===== src/rtl/memory_port_arbiter.sv =====
`default_nettype none
// ============================================================================
//  Module      : memory_port_arbiter
//  Description : Shares the core's single memory port between instruction
//                fetch and load/store. One requester is granted at a time.
//                Its request is latched into the mem_* registers, and a
//                request/acknowledge transaction runs on the memory port.
//                A burst limit keeps a waiting fetch from starving. A watchdog
//                aborts transactions that are never acknowledged.
//  Revision    : 1.0 - initial release
// ----------------------------------------------------------------------------
//  Ports
//    clk, rst_n                 clock (rising edge), async active-low reset
//    instr_request/address      fetch request side (held until instr_ready)
//    instr_ready/valid/rdata    fetch grant pulse, completion pulse, read data
//    data_request/write/address/wdata/size
//                               load/store request side (held until data_ready)
//    data_ready/valid/rdata     load/store grant pulse, completion pulse, data
//    mem_request/write/address/wdata/size
//                               registered memory transaction outputs
//    mem_acknowledge/rdata      memory completion and read data
//    bus_error                  watchdog abort pulse, coincident with valid
// ============================================================================
module memory_port_arbiter #(
  parameter int DATA_BURST_LIMIT = 4,
  parameter int TIMEOUT_CYCLES   = 15
) (
  input  logic        clk,
  input  logic        rst_n,
  input  logic        instr_request,
  input  logic [31:0] instr_address,
  output logic        instr_ready,
  output logic        instr_valid,
  output logic [31:0] instr_rdata,
  input  logic        data_request,
  input  logic        data_write,
  input  logic [31:0] data_address,
  input  logic [31:0] data_wdata,
  input  logic [1:0]  data_size,
  output logic        data_ready,
  output logic        data_valid,
  output logic [31:0] data_rdata,
  output logic        mem_request,
  output logic        mem_write,
  output logic [31:0] mem_address,
  output logic [31:0] mem_wdata,
  output logic [1:0]  mem_size,
  input  logic        mem_acknowledge,
  input  logic [31:0] mem_rdata,
  output logic        bus_error
);

  localparam int BURST_W_MIN = $clog2(DATA_BURST_LIMIT + 1);
  localparam int BURST_W     = (BURST_W_MIN > 3) ? BURST_W_MIN : 3;
  localparam logic [BURST_W-1:0] BURST_LIMIT = BURST_W'(DATA_BURST_LIMIT);
  localparam logic [BURST_W-1:0] BURST_MAX   = '1;
  // The abort fires on the busy cycle in which the count would reach the
  // limit. mem_request is therefore high for exactly TIMEOUT_CYCLES cycles.
  localparam logic [7:0] WD_LAST = 8'(TIMEOUT_CYCLES - 1);

  localparam logic [1:0] ST_IDLE       = 2'd0;
  localparam logic [1:0] ST_BUSY_INSTR = 2'd1;
  localparam logic [1:0] ST_BUSY_DATA  = 2'd2;

  logic [1:0]         state_q, state_d;
  logic [BURST_W-1:0] burst_q, burst_d;
  logic [7:0]         wd_q, wd_d;
  logic               mem_request_q, mem_request_d;
  logic               mem_write_q, mem_write_d;
  logic [31:0]        mem_address_q, mem_address_d;
  logic [31:0]        mem_wdata_q, mem_wdata_d;
  logic [1:0]         mem_size_q, mem_size_d;
  logic               instr_valid_q, instr_valid_d;
  logic               data_valid_q, data_valid_d;
  logic               bus_error_q, bus_error_d;
  logic [31:0]        instr_rdata_q, instr_rdata_d;
  logic [31:0]        data_rdata_q, data_rdata_d;

  logic w_idle;
  logic w_busy;
  logic w_fetch_priority;
  logic w_grant_data;
  logic w_grant_instr;
  logic w_ack_hit;
  logic w_timeout_hit;

  // Grant decision: data wins unless a pending fetch has waited out a full
  // data burst.
  assign w_idle           = (state_q == ST_IDLE);
  assign w_busy           = (state_q == ST_BUSY_INSTR) || (state_q == ST_BUSY_DATA);
  assign w_fetch_priority = instr_request && (burst_q == BURST_LIMIT);
  assign w_grant_data     = w_idle && data_request && !w_fetch_priority;
  assign w_grant_instr    = w_idle && instr_request && !w_grant_data;
  // An acknowledge takes precedence over a watchdog expiry in the same cycle.
  assign w_ack_hit        = w_busy && mem_acknowledge;
  assign w_timeout_hit    = w_busy && !mem_acknowledge && (wd_q == WD_LAST);

  // --------------------------------------------------------------------------
  // FSM: state register
  // --------------------------------------------------------------------------
  always_ff @(posedge clk or negedge rst_n) begin
    if (!rst_n) begin
      state_q <= ST_IDLE;
    end else begin
      state_q <= state_d;
    end
  end

  // --------------------------------------------------------------------------
  // FSM: next-state logic
  // --------------------------------------------------------------------------
  always_comb begin
    state_d = state_q;
    case (state_q)
      ST_IDLE: begin
        if (w_grant_data) begin
          state_d = ST_BUSY_DATA;
        end else if (w_grant_instr) begin
          state_d = ST_BUSY_INSTR;
        end
      end
      ST_BUSY_INSTR, ST_BUSY_DATA: begin
        if (w_ack_hit || w_timeout_hit) begin
          state_d = ST_IDLE;
        end
      end
      default: state_d = ST_IDLE;
    endcase
  end

  // --------------------------------------------------------------------------
  // FSM: outputs (grant pulses are combinational in IDLE)
  // --------------------------------------------------------------------------
  always_comb begin
    instr_ready = w_grant_instr;
    data_ready  = w_grant_data;
  end

  // --------------------------------------------------------------------------
  // Datapath next-value logic
  // --------------------------------------------------------------------------
  always_comb begin
    burst_d       = burst_q;
    wd_d          = wd_q;
    mem_request_d = mem_request_q;
    mem_write_d   = mem_write_q;
    mem_address_d = mem_address_q;
    mem_wdata_d   = mem_wdata_q;
    mem_size_d    = mem_size_q;
    instr_valid_d = 1'b0;
    data_valid_d  = 1'b0;
    bus_error_d   = 1'b0;
    instr_rdata_d = instr_rdata_q;
    data_rdata_d  = data_rdata_q;

    if (w_grant_data) begin
      mem_request_d = 1'b1;
      mem_write_d   = data_write;
      mem_address_d = data_address;
      mem_wdata_d   = data_wdata;
      mem_size_d    = data_size;
      wd_d          = 8'd0;
      // Count consecutive data grants only while a fetch is kept waiting.
      if (instr_request) begin
        burst_d = (burst_q == BURST_MAX) ? burst_q : burst_q + 1'b1;
      end else begin
        burst_d = '0;
      end
    end else if (w_grant_instr) begin
      mem_request_d = 1'b1;
      mem_write_d   = 1'b0;
      mem_address_d = instr_address;
      mem_wdata_d   = 32'h0;
      mem_size_d    = 2'b10;
      wd_d          = 8'd0;
      burst_d       = '0;
    end

    if (w_ack_hit) begin
      mem_request_d = 1'b0;
      if (state_q == ST_BUSY_INSTR) begin
        instr_valid_d = 1'b1;
        instr_rdata_d = mem_rdata;
      end else begin
        data_valid_d = 1'b1;
        // Stores leave the last load result in place.
        if (!mem_write_q) begin
          data_rdata_d = mem_rdata;
        end
      end
    end else if (w_timeout_hit) begin
      mem_request_d = 1'b0;
      bus_error_d   = 1'b1;
      if (state_q == ST_BUSY_INSTR) begin
        instr_valid_d = 1'b1;
        instr_rdata_d = 32'h0;
      end else begin
        data_valid_d = 1'b1;
        if (!mem_write_q) begin
          data_rdata_d = 32'h0;
        end
      end
    end else if (w_busy) begin
      wd_d = wd_q + 8'd1;
    end
  end

  // --------------------------------------------------------------------------
  // Datapath registers
  // --------------------------------------------------------------------------
  always_ff @(posedge clk or negedge rst_n) begin
    if (!rst_n) begin
      burst_q       <= '0;
      wd_q          <= 8'd0;
      mem_request_q <= 1'b0;
      mem_write_q   <= 1'b0;
      mem_address_q <= 32'h0;
      mem_wdata_q   <= 32'h0;
      mem_size_q    <= 2'b00;
      instr_valid_q <= 1'b0;
      data_valid_q  <= 1'b0;
      bus_error_q   <= 1'b0;
      instr_rdata_q <= 32'h0;
      data_rdata_q  <= 32'h0;
    end else begin
      burst_q       <= burst_d;
      wd_q          <= wd_d;
      mem_request_q <= mem_request_d;
      mem_write_q   <= mem_write_d;
      mem_address_q <= mem_address_d;
      mem_wdata_q   <= mem_wdata_d;
      mem_size_q    <= mem_size_d;
      instr_valid_q <= instr_valid_d;
      data_valid_q  <= data_valid_d;
      bus_error_q   <= bus_error_d;
      instr_rdata_q <= instr_rdata_d;
      data_rdata_q  <= data_rdata_d;
    end
  end

  assign mem_request = mem_request_q;
  assign mem_write   = mem_write_q;
  assign mem_address = mem_address_q;
  assign mem_wdata   = mem_wdata_q;
  assign mem_size    = mem_size_q;
  assign instr_valid = instr_valid_q;
  assign data_valid  = data_valid_q;
  assign bus_error   = bus_error_q;
  assign instr_rdata = instr_rdata_q;
  assign data_rdata  = data_rdata_q;

endmodule
`default_nettype wire


===== config.mk =====
export PLATFORM = ihp-sg13g2
export DESIGN_NAME = memory_port_arbiter
export DESIGN_NICKNAME = d
export VERILOG_FILES = /design/src/rtl/memory_port_arbiter.sv
export SDC_FILE = /design/constraint.sdc
export NUM_CORES = 1
export LEC_CHECK = 0
export BUFFER_PORTS_ARGS = -buffer_cell sg13g2_buf_2
export CAP_MARGIN = 10
export CORE_ASPECT_RATIO = 0.6
export CORE_UTILIZATION = 50
export CTS_CLUSTER_SIZE = 6
export DETAILED_ROUTE_END_ITERATION = 7
export PLACE_DENSITY_LB_ADDON = 0.1
export RECOVER_POWER = 25
export SYNTH_ARGS = -nofsm -noshare
export SYNTH_HDL_FRONTEND = slang
export SYNTH_SLANG_ARGS = --single-unit

===== constraint.sdc =====
create_clock -name clk -period 1.5 [get_ports clk]
set_input_delay 0 -clock clk [delete_from_list [all_inputs] [get_ports clk]]
set_output_delay 0 -clock clk [all_outputs]
set_load 0.03 [all_outputs]

==> metrics.yaml, run 1 <==
run_status:
  violations: "max-fanout violations"
  run_status: "finished, violations left"
floorplan:
  die_w_um: 238.5
  rows: 31
  core_area_mm2: 0.02379
  die_y_um: 157.1
  n_tap_cell: 0
  start_util: 0.5220
  die_area_mm2: 0.03746
  ios: 273
route:
  vias_per_cell: 5.862
  wl_metal4_um: 1898
  vias: 7064
  routedWlPerCell_um: 30.52
  first_iter_violations: 414
  ant_nets: 0
  drt_pass1_iterations: 4
  post-route-drc-count: 0
  dr_wl_metal3_um: 15710
  wl_metal2_um: 19150
  drt-total-wl_um: 36780
timing:
  slew_headroom: 0.8632
  hold_violations: 0
  tightest_slew_ps: 342.9
  min_period_ps: 1411
  setup_violations: 0
  rsz0062_at_grt: "false"
  fin_skew_ps: 6.884
  fin_crit_sh: 0.9409
  max_freq_mhz: 708.6
  tns_ps: 0
  drv_fanout: 1
  maxSlewViolCount: 0
layout:
  antenna_cells: 0
  fin_nets: 1331
  drive_gt1_frac: 0.2282
  final_core_util: 0.7884
  syn_to_final_growth_pct: 51.03
yosys:
  synth_flop_cell: "dfrbpq_1"
  synth_seq_area_share: 0.5838
  syn-num-nets: 811
  yosysWarnings: 1
  ys_ff_latch: 148
  synth_top_area_cell: "dfrbpq_1"
  ys_types: 30
  yosysMostFrequentCell: "dfrbpq_1"
  synth_top_area_frac: 0.5838
  syn_area_per_cell_um2: 18.40
  synth_cells: 675
  synth.area.top_cells: "dfrbpq_1 58%, a21o_1 7.0%, o21ai_1 5.5%, and2_1 4.9%, and3_1 3.4%"
  synth_commonest_cells: "148 x dfrbpq_1, 77 x inv_1, 75 x o21ai_1"
  synthesis.area_mm2: 0.01242
power_and_ir_drop:
  switching_share: 0.3006
  clkPwrFrac: 0.251
  powerDensity_mw_per_mm2: 977.8
  peakVddDrop_v: 0.01641
  pwr-share-seq: 0.455
  p_leak_nw: 502.4
  internal-power_mw: 12.83
  p_comb_frac: 0.293
  switchingPower_mw: 5.514
worst_setup_path:
  arrival_ps: 1660
  path_max_fanout: 8
  cp.required_ps: 1740
  setup.worst_path.end_class: "register"
  startpoint_type: "register"
  path_class: "register to register"
clocking:
  h-tree-depth: 5
  root_buffer: "buf_8"
  clock_latency_ps: 360
  clock_sinks: 148
  clkSlewWorstSetupHoldPaths_ps: 30
  cts_tree: "built"
  clk_path_buf_depth: 3
  cts-buffers-inserted: 49
global_route:
  grt_first_pass_wirelength_um: 55170
  grt_pass1_vias: 7244
  antenna_found_initial: 0
  grtUsageTotal: 0.1294
  overflow: 0
  grt_max_degree: 17
worst_hold_path:
  worstHoldPathType: "primary input to register"
place:
  hpwl_um: 25300
  port_buffers: 272
  gp_congestion: 0.5858
flow_run:
  maxCapViolCount: 0
-- sequential cells by signal, indices dropped and copies added (netlist names), 2 cells and up --
name and count:
state_q 2, burst_q 3, instr_rdata 32, mem_wdata 32
wd_q 8, data_rdata 32, mem_address 32, mem_size 2
-- timing repair --
action	4_1_cts	5_1_grt
hold buffers	136	0
endpoints found under the hold margin	141	0
gates resized for setup	0	9
setup endpoints to repair	0	14
setup buffers	0	7
-- power groups by stage --
stage	clock network, mW	logic (mW)	registers, mW
after floorplan	0	1.72	9.61
after CTS	4.61	5.42	8.30
after global placement	0	5.01	8.29
final	4.61	5.38	8.35
after global routing	4.83	5.79	8.47
after detailed placement	0	5.14	8.33
-- routing by layer --
metal | GRT usage | up-vias | share of wire
Metal5 | 0 | - | 0.00049
Metal4 | 0.004866 | 6 | 0.052
Metal3 | 0.1937 | 308 | 0.43
Metal2 | 0.3391 | 3333 | 0.52
Metal1 | - | 3417 | -
-- placed cells by master, fill, tap and decap left out, types with 4 or more instances in the layout --
cell type and instances:
a21oi_1 36, and2_1 67, a21o_1 68, buf_8 34
nor2b_1 4, a22oi_1 35, nor2_1 9, buf_16 16
dlygate4sd3_1 136, buf_2 211, inv_1 89, o21ai_1 75
and3_1 33, buf_4 7, mux2_1 4, dfrbpq_1 148
buf_1 168, or2_1 5, nand2_1 40
-- critical path: stages (launching register included) --
cell and delay (ps):
dfrbpq_1 220, nor2_2 100, buf_2 110, buf_1 150, and3_1 160, a21oi_1 70
a22oi_1 80, dlygate4sd3_1 380
-- cell type report --
| type | count | area, µm² |
|---|---|---|
| repair buffers | 523 | 5479 |
| multi-input cells | 396 | 4039 |
| flip-flops and latches | 148 | 7250 |
| fillers | 909 | 5035 |
| inverters | 77 | 419.1 |
| clock inverters | 12 | 65.32 |
| clock buffers | 49 | 1504 |
-- worst paths after layout --
check	start	endpoint	slack (ps)	cells after the start
max	state_q[0]	mem_address[27]	90	7
min	data_wdata[8]	mem_wdata[8]	200	4
max reg2reg	state_q[0]	mem_address[27]	90	7
min reg2reg	mem_wdata[12]	mem_wdata[12]	290	2
max in group asynchronous	rst_n	mem_address[9]	420	5
min in group asynchronous	rst_n	data_rdata[17]	400	2
-- cells by family (layout without fill, tap and decap cells) --
logic type / count (synthesis) / in the layout / synth area share
flops: 148 / 148 / 0.5838
compound gates: 214 / 214 / 0.1812
simple gates: 174 / 174 / 0.1325
xor+xnor: 3 / 3 / 0.003507
buf+inv: 131 / 661 / 0.09146
mux: 5 / 5 / 0.007451
-- stage by stage --
stage	hold WS [ps]	instance area [µm²]	std cells	total power, mW	setup WS, ps
after global routing	181.7	18760	1205	19.09	3.507
after floorplan	97.01	12420	675	11.33	419.8
after global placement	173.2	15020	1001	13.30	191.9
after CTS	160.3	18810	1198	18.33	14.23
final	195.7	18760	1205	18.34	88.68
after detailed placement	178.2	15020	1001	13.47	118.7
Note: power is estimated with default switching activity, not from simulation.
==> run 2: changes to the inputs <==
--- a/config.mk
+++ b/config.mk
@@ -8,7 +8,7 @@
 export BUFFER_PORTS_ARGS = -buffer_cell sg13g2_buf_2
 export CAP_MARGIN = 10
 export CORE_ASPECT_RATIO = 0.6
-export CORE_UTILIZATION = 50
+export CORE_UTILIZATION = 46
 export CTS_CLUSTER_SIZE = 6
 export DETAILED_ROUTE_END_ITERATION = 7
 export PLACE_DENSITY_LB_ADDON = 0.1
==> constraint.sdc (replaced) <==
create_clock -name clk -period 1.1 [get_ports clk]
set_input_delay 0 -clock clk [delete_from_list [all_inputs] [get_ports clk]]
set_output_delay 0 -clock clk [all_outputs]
set_load 0.03 [all_outputs]
==> run 2 against run 1 <==
Compared with the run above: the run ends with max-fanout violations, negative setup slack unresolved; count of clock-buffer cells in the layout stayed put; clock skew is 2.0 ps lower; cell count is 2.8% higher; first-iteration DRC count is 19% higher; critical path depth is 1 lower; combinational power is 52% higher; sequential share of layout area is 2.0 points lower; sequential cell count stayed put; final area is 5.6% higher; maximum frequency is 20% higher; non-clock buffer count is 34 higher; global-route usage is 1.3 points lower; critical path type unchanged; largest cell class unchanged; largest power group unchanged.
==> metrics.yaml, run 2 (synthesis gave the netlist of run 1 again) <==
global_route:
  grtUsageTotal: 0.1163
  grt_pass1_vias: 7357
  grt_max_degree: 17
  antenna_found_initial: 0
  overflow: 0
  grt_first_pass_wirelength_um: 53940
power_and_ir_drop:
  peakVddDrop_v: 0.02108
  p_leak_nw: 628.1
  powerDensity_mw_per_mm2: 1298
place:
  gp_congestion: 0.6014
  hpwl_um: 25360
  dp_cells: 1029
  port_buffers: 272
  place_area_mm2: 0.01555
layout:
  antenna_cells: 0
  drive_gt1_frac: 0.3180
  fin_area_mm2: 0.01981
  mostFrequentLayoutCell: "buf_2"
  syn_to_final_growth_pct: 59.49
  fillerInstances: 1056
  final_cells: 1239
  fin_nets: 1365
  final_cell_mix: "292 x buf_2, 146 x dfrbpq_1, 135 x dlygate4sd3_1, 90 x buf_1, 88 x inv_1"
floorplan:
  core_area_mm2: 0.02641
  die_area_mm2: 0.04010
  die_y_um: 162.3
  n_tap_cell: 0
  ios: 273
  rows: 33
  start_util: 0.4703
  die_w_um: 247.1
timing:
  max_freq_mhz: 853.5
  tightest_slew_ps: 284.2
  setup_violations: 62
  rsz0062_at_grt: "true"
  slew_headroom: 0.8866
  min_period_ps: 1172
  maxSlewViolCount: 0
  hold_violations: 0
  fin_skew_ps: 4.902
  fin_crit_sh: 1.065
  finalWorstSetupSlack_ps: -71.62
  drv_fanout: 1
clocking:
  clkSlewWorstSetupHoldPaths_ps: 30
  clock_sinks: 148
  clock_latency_ps: 360
  clk_path_buf_depth: 3
  cts_tree: "built"
  h-tree-depth: 5
  cts-buffers-inserted: 49
  root_buffer: "buf_8"
worst_setup_path:
  path_class: "register to register"
  startpoint_type: "register"
  cp.required_ps: 1340
  rrSetupSlack_ps: -70
  arrival_ps: 1410
  path_max_fanout: 8
  setup.worst_path.end_class: "register"
route:
  routedWlPerCell_um: 29.14
  wl_metal4_um: 1501
  dr_wl_metal3_um: 15500
  vias_per_cell: 5.729
  drt-total-wl_um: 36100
  ant_nets: 0
  wl_metal2_um: 19100
  vias: 7098
  post-route-drc-count: 0
  first_iter_violations: 491
  drt_pass1_iterations: 4
run_status:
  run_status: "finished, violations left"
  violations: "max-fanout violations, negative setup slack"
worst_hold_path:
  worstHoldPathType: "primary input to register"
flow_run:
  maxCapViolCount: 0
-- run 2: changes by cell type in the layout (fill, tap and decap cells not counted), sizes merged --
cell	previous run	this run
buf	436	471
dlygate4sd3	136	135
-- run 2: worst max-delay path, cell delays in order, from the launching register on --
cell and delay (ps):
dfrbpq_1 170, or4_1 220, nor4_2 150, o21ai_1 150
buf_4 140, buf_8 90, a21o_1 120
-- run 2: worst paths after layout --
kind	from	to	depth (start not counted)
min in group asynchronous	rst_n	data_rdata[30]	3
setup / recovery	wd_q[0]	instr_rdata[9]	6
max in group asynchronous	rst_n	mem_wdata[5]	5
hold / removal	data_size[1]	mem_size[1]	4
setup reg to reg	wd_q[0]	instr_rdata[9]	6
hold reg to reg	mem_wdata[9]	mem_wdata[9]	2
-- run 2: metal layers --
metal   up-vias  part of all wire  global-route usage
Metal5        -                 0                   0
Metal4        0             0.042            0.004448
Metal3      216              0.43              0.1793
Metal2     3390              0.53              0.2956
Metal1     3492                 -                   -
-- run 2: cell type report --
class	instances	area, µm²	share of cell area
repair buffers	557	6512	0.3288
clock buffers	49	1504	0.07594
flip-flops and latches	148	7254	0.3662
multi-input cells	396	4048	0.2044
clock inverters	12	65.32	0.003298
inverters	77	424.6	0.02143
-- run 2: what timing repair did --
action                     4_1_cts  5_1_grt
gates resized for setup         21       34
hold endpoints to repair       141        0
setup buffers                    9        8
pin swaps                       38       25
hold buffers                   135        0
setup endpoints to repair       46      119
-- run 2: through the flow --
stage	hold slack (ps)	TNS, ps	utilization	total power [mW]	setup WS (ps)
after floorplan	97.01	0	-	15.46	19.83
after global placement	173.1	-0.6092	0.5887	18.46	-0.4160
after detailed placement	175.0	-1458	0.5890	18.65	-66.08
after CTS	158.2	-844.6	0.7401	25.41	-49.35
after global routing	174.0	-9234	0.7502	26.74	-145.7
final	191.4	-1746	0.7502	25.71	-71.62
-- run 2: report_power, final --
part	switching (mW)	internal [mW]
clock	1.92	4.34
sequential	0.850	10.4
combinational	4.70	3.48
==> run 3: changes to the inputs <==
--- a/config.mk
+++ b/config.mk
@@ -13,6 +13,7 @@
 export DETAILED_ROUTE_END_ITERATION = 7
 export PLACE_DENSITY_LB_ADDON = 0.1
 export RECOVER_POWER = 25
+export SLEW_MARGIN = 10
 export SYNTH_ARGS = -nofsm -noshare
 export SYNTH_HDL_FRONTEND = slang
 export SYNTH_SLANG_ARGS = --single-unit
==> constraint.sdc (replaced) <==
create_clock -name clk -period 1 [get_ports clk]
set_input_delay 0 -clock clk [delete_from_list [all_inputs] [get_ports clk]]
set_output_delay 0 -clock clk [all_outputs]
set_load 0.03 [all_outputs]
==> run 3 against run 2 <==
Compared with the run above: the run still ends with max-fanout violations, negative setup slack unresolved; sequential power grew 9.7%; combinational power grew 15%; count of clock-buffer cells in the layout grew 1; routed wire length grew 3.2%; global-route usage grew 0.26 points; sequential share of layout area shrank 0.94 points; non-clock buffer count grew 20; setup slack lost 120 ps; critical path depth grew 1; critical endpoint is now data_ready; largest cell class unchanged; highest routed layer is now Metal5.
==> metrics.yaml, run 3 (synthesis gave the netlist of run 1 again) <==
layout:
  final_cell_mix: "298 x buf_2, 145 x dfrbpq_1, 135 x dlygate4sd3_1, 89 x buf_1, 87 x inv_1"
  mostFrequentLayoutCell: "buf_2"
  syn_to_final_growth_pct: 63.74
  antenna_cells: 0
  fin_nets: 1385
  fin_area_mm2: 0.02034
  final_core_util: 0.7702
  fillerInstances: 994
  drive_gt1_frac: 0.3333
route:
  wl_metal4_um: 1809
  vias_per_cell: 5.767
  ant_nets: 0
  first_iter_violations: 452
  wl_metal2_um: 19990
  post-route-drc-count: 0
  routedWlPerCell_um: 29.58
  vias: 7266
  dr_wl_metal3_um: 15450
  drt-total-wl_um: 37270
  drt_pass1_iterations: 5
floorplan:
  die_w_um: 247.1
  ios: 273
  die_y_um: 162.3
  core_area_mm2: 0.02641
  die_area_mm2: 0.04010
  rows: 33
  n_tap_cell: 0
  start_util: 0.4703
clocking:
  cts_tree: "built"
  clk_path_buf_depth: 3
  cts-buffers-inserted: 49
  clock_sinks: 148
  root_buffer: "buf_8"
  clock_latency_ps: 370
  clkSlewWorstSetupHoldPaths_ps: 30
  h-tree-depth: 5
flow_run:
  maxCapViolCount: 0
global_route:
  overflow: 0
  grt_max_degree: 17
  grt_pass1_vias: 7577
  antenna_found_initial: 0
  grtUsageTotal: 0.1188
  grt_first_pass_wirelength_um: 54920
worst_setup_path:
  r2r-start: "burst_q[1]"
  path_cells: "or2_1, o21ai_1, or2_1, buf_8, inv_8, buf_8, buf_16"
  cp.required_ps: 1000
  startpoint_type: "register"
  ff2ff_path_depth: 9
  critPathMaxStageDelay_ps: 170
  path_class: "register to output port"
  arrival_ps: 1190
  path_max_fanout: 3
  timing.rr.end: "mem_wdata[31]"
  setup.worst_path.end_class: "output port"
  crit_slowest_cell: "dfrbpq_1"
  rrSetupSlack_ps: -180
timing:
  fin_skew_ps: 10.66
  hold_violations: 0
  max_freq_mhz: 839.5
  maxSlewViolCount: 0
  tightest_slew_ps: 264.9
  finalWorstSetupSlack_ps: -191.1
  slew_headroom: 0.8943
  setup_violations: 129
  drv_fanout: 1
  min_period_ps: 1191
  rsz0062_at_grt: "true"
  fin_crit_sh: 1.191
place:
  place_ws_ps: -213.5
  hpwl_um: 25060
  gp_congestion: 0.5698
  place_area_mm2: 0.01571
  port_buffers: 272
run_status:
  violations: "max-fanout violations, negative setup slack"
  run_status: "finished, violations left"
power_and_ir_drop:
  p_leak_nw: 613.0
  powerDensity_mw_per_mm2: 1413
  peakVddDrop_v: 0.02602
worst_hold_path:
  hold_path_end: "wd_q[5]"
  worstHoldPathType: "primary input to register"
  min_from: "instr_request"
  hold_path_depth: 5
==> run 3: changes by cell type in the layout (fill, tap and decap cells not counted), moves of 2 or more <==
| cell | delta |
|---|---|
| buf_16 | +2 |
| nor2b_1 | -2 |
| buf_2 | +6 |
| nor2b_2 | +2 |
| buf_8 | +17 |
| buf_4 | -3 |
==> run 3: per-layer routing <==
layer	track usage	up-vias	part of all wire
Metal1	-	3531	-
Metal2	0.3085	3458	0.54
Metal3	0.1762	275	0.41
Metal4	0.007340	2	0.049
Metal5	0	-	0.00040
==> run 3: what timing repair did <==
item                       CTS  global route
pin swaps                   78            15
gates resized for setup     58            30
setup endpoints to repair  136           144
hold endpoints to repair   141             0
hold buffers               135             0
setup buffers               25            14
==> run 3: worst max path at each step <==
stage	from	end	slack, ps	cells past startpoint
final	burst_q[1]	data_ready	-190	7
after global routing	burst_q[1]	data_ready	-280	7
after CTS	burst_q[0]	data_ready	-240	7
after detailed placement	state_q[0]	mem_address[5]	-210	7
after global placement	wd_q[0]	instr_rdata[1]	-80	6
after floorplan	wd_q[0]	instr_rdata[21]	-70	6
==> run 3: stage by stage <==
step	instances	total power, mW	hold slack, ps	setup TNS [ps]
after floorplan	675	17.01	97.01	-3823
after global placement	1035	20.45	173.3	-4428
after detailed placement	1036	20.70	176.2	-10420
after CTS	1251	28.34	50.71	-9505
after global routing	1260	29.81	72.82	-21540
final	1260	28.74	80.00	-11890
==> run 3: critical path: cells and delay by family (launching register included) <==
family	cells	cell delay, ps
flip-flops	1	170
AND/OR/NAND/NOR	2	270
buffers and inverters	4	260
AO/OA/AOI/OAI	1	140
==> run 3: layout make-up <==
| class | instances | area (µm²) | area share |
|---|---|---|---|
| Sequential cell | 148 | 7256 | 0.3568 |
| Timing Repair Buffer | 577 | 7000 | 0.3442 |
| Inverter | 77 | 437.3 | 0.02150 |
| Multi-Input combinational cell | 396 | 4066 | 0.1999 |
| Clock buffer | 50 | 1511 | 0.07432 |
| Clock inverter | 12 | 65.32 | 0.003212 |
==> run 3: where the power goes <==
group	switching (mW)	internal, mW	total (mW)
Sequential	0.977	11.5	12.4
Clock	2.13	4.79	6.92
Combinational	5.30	4.09	9.39
Total	8.41	20.3	28.7
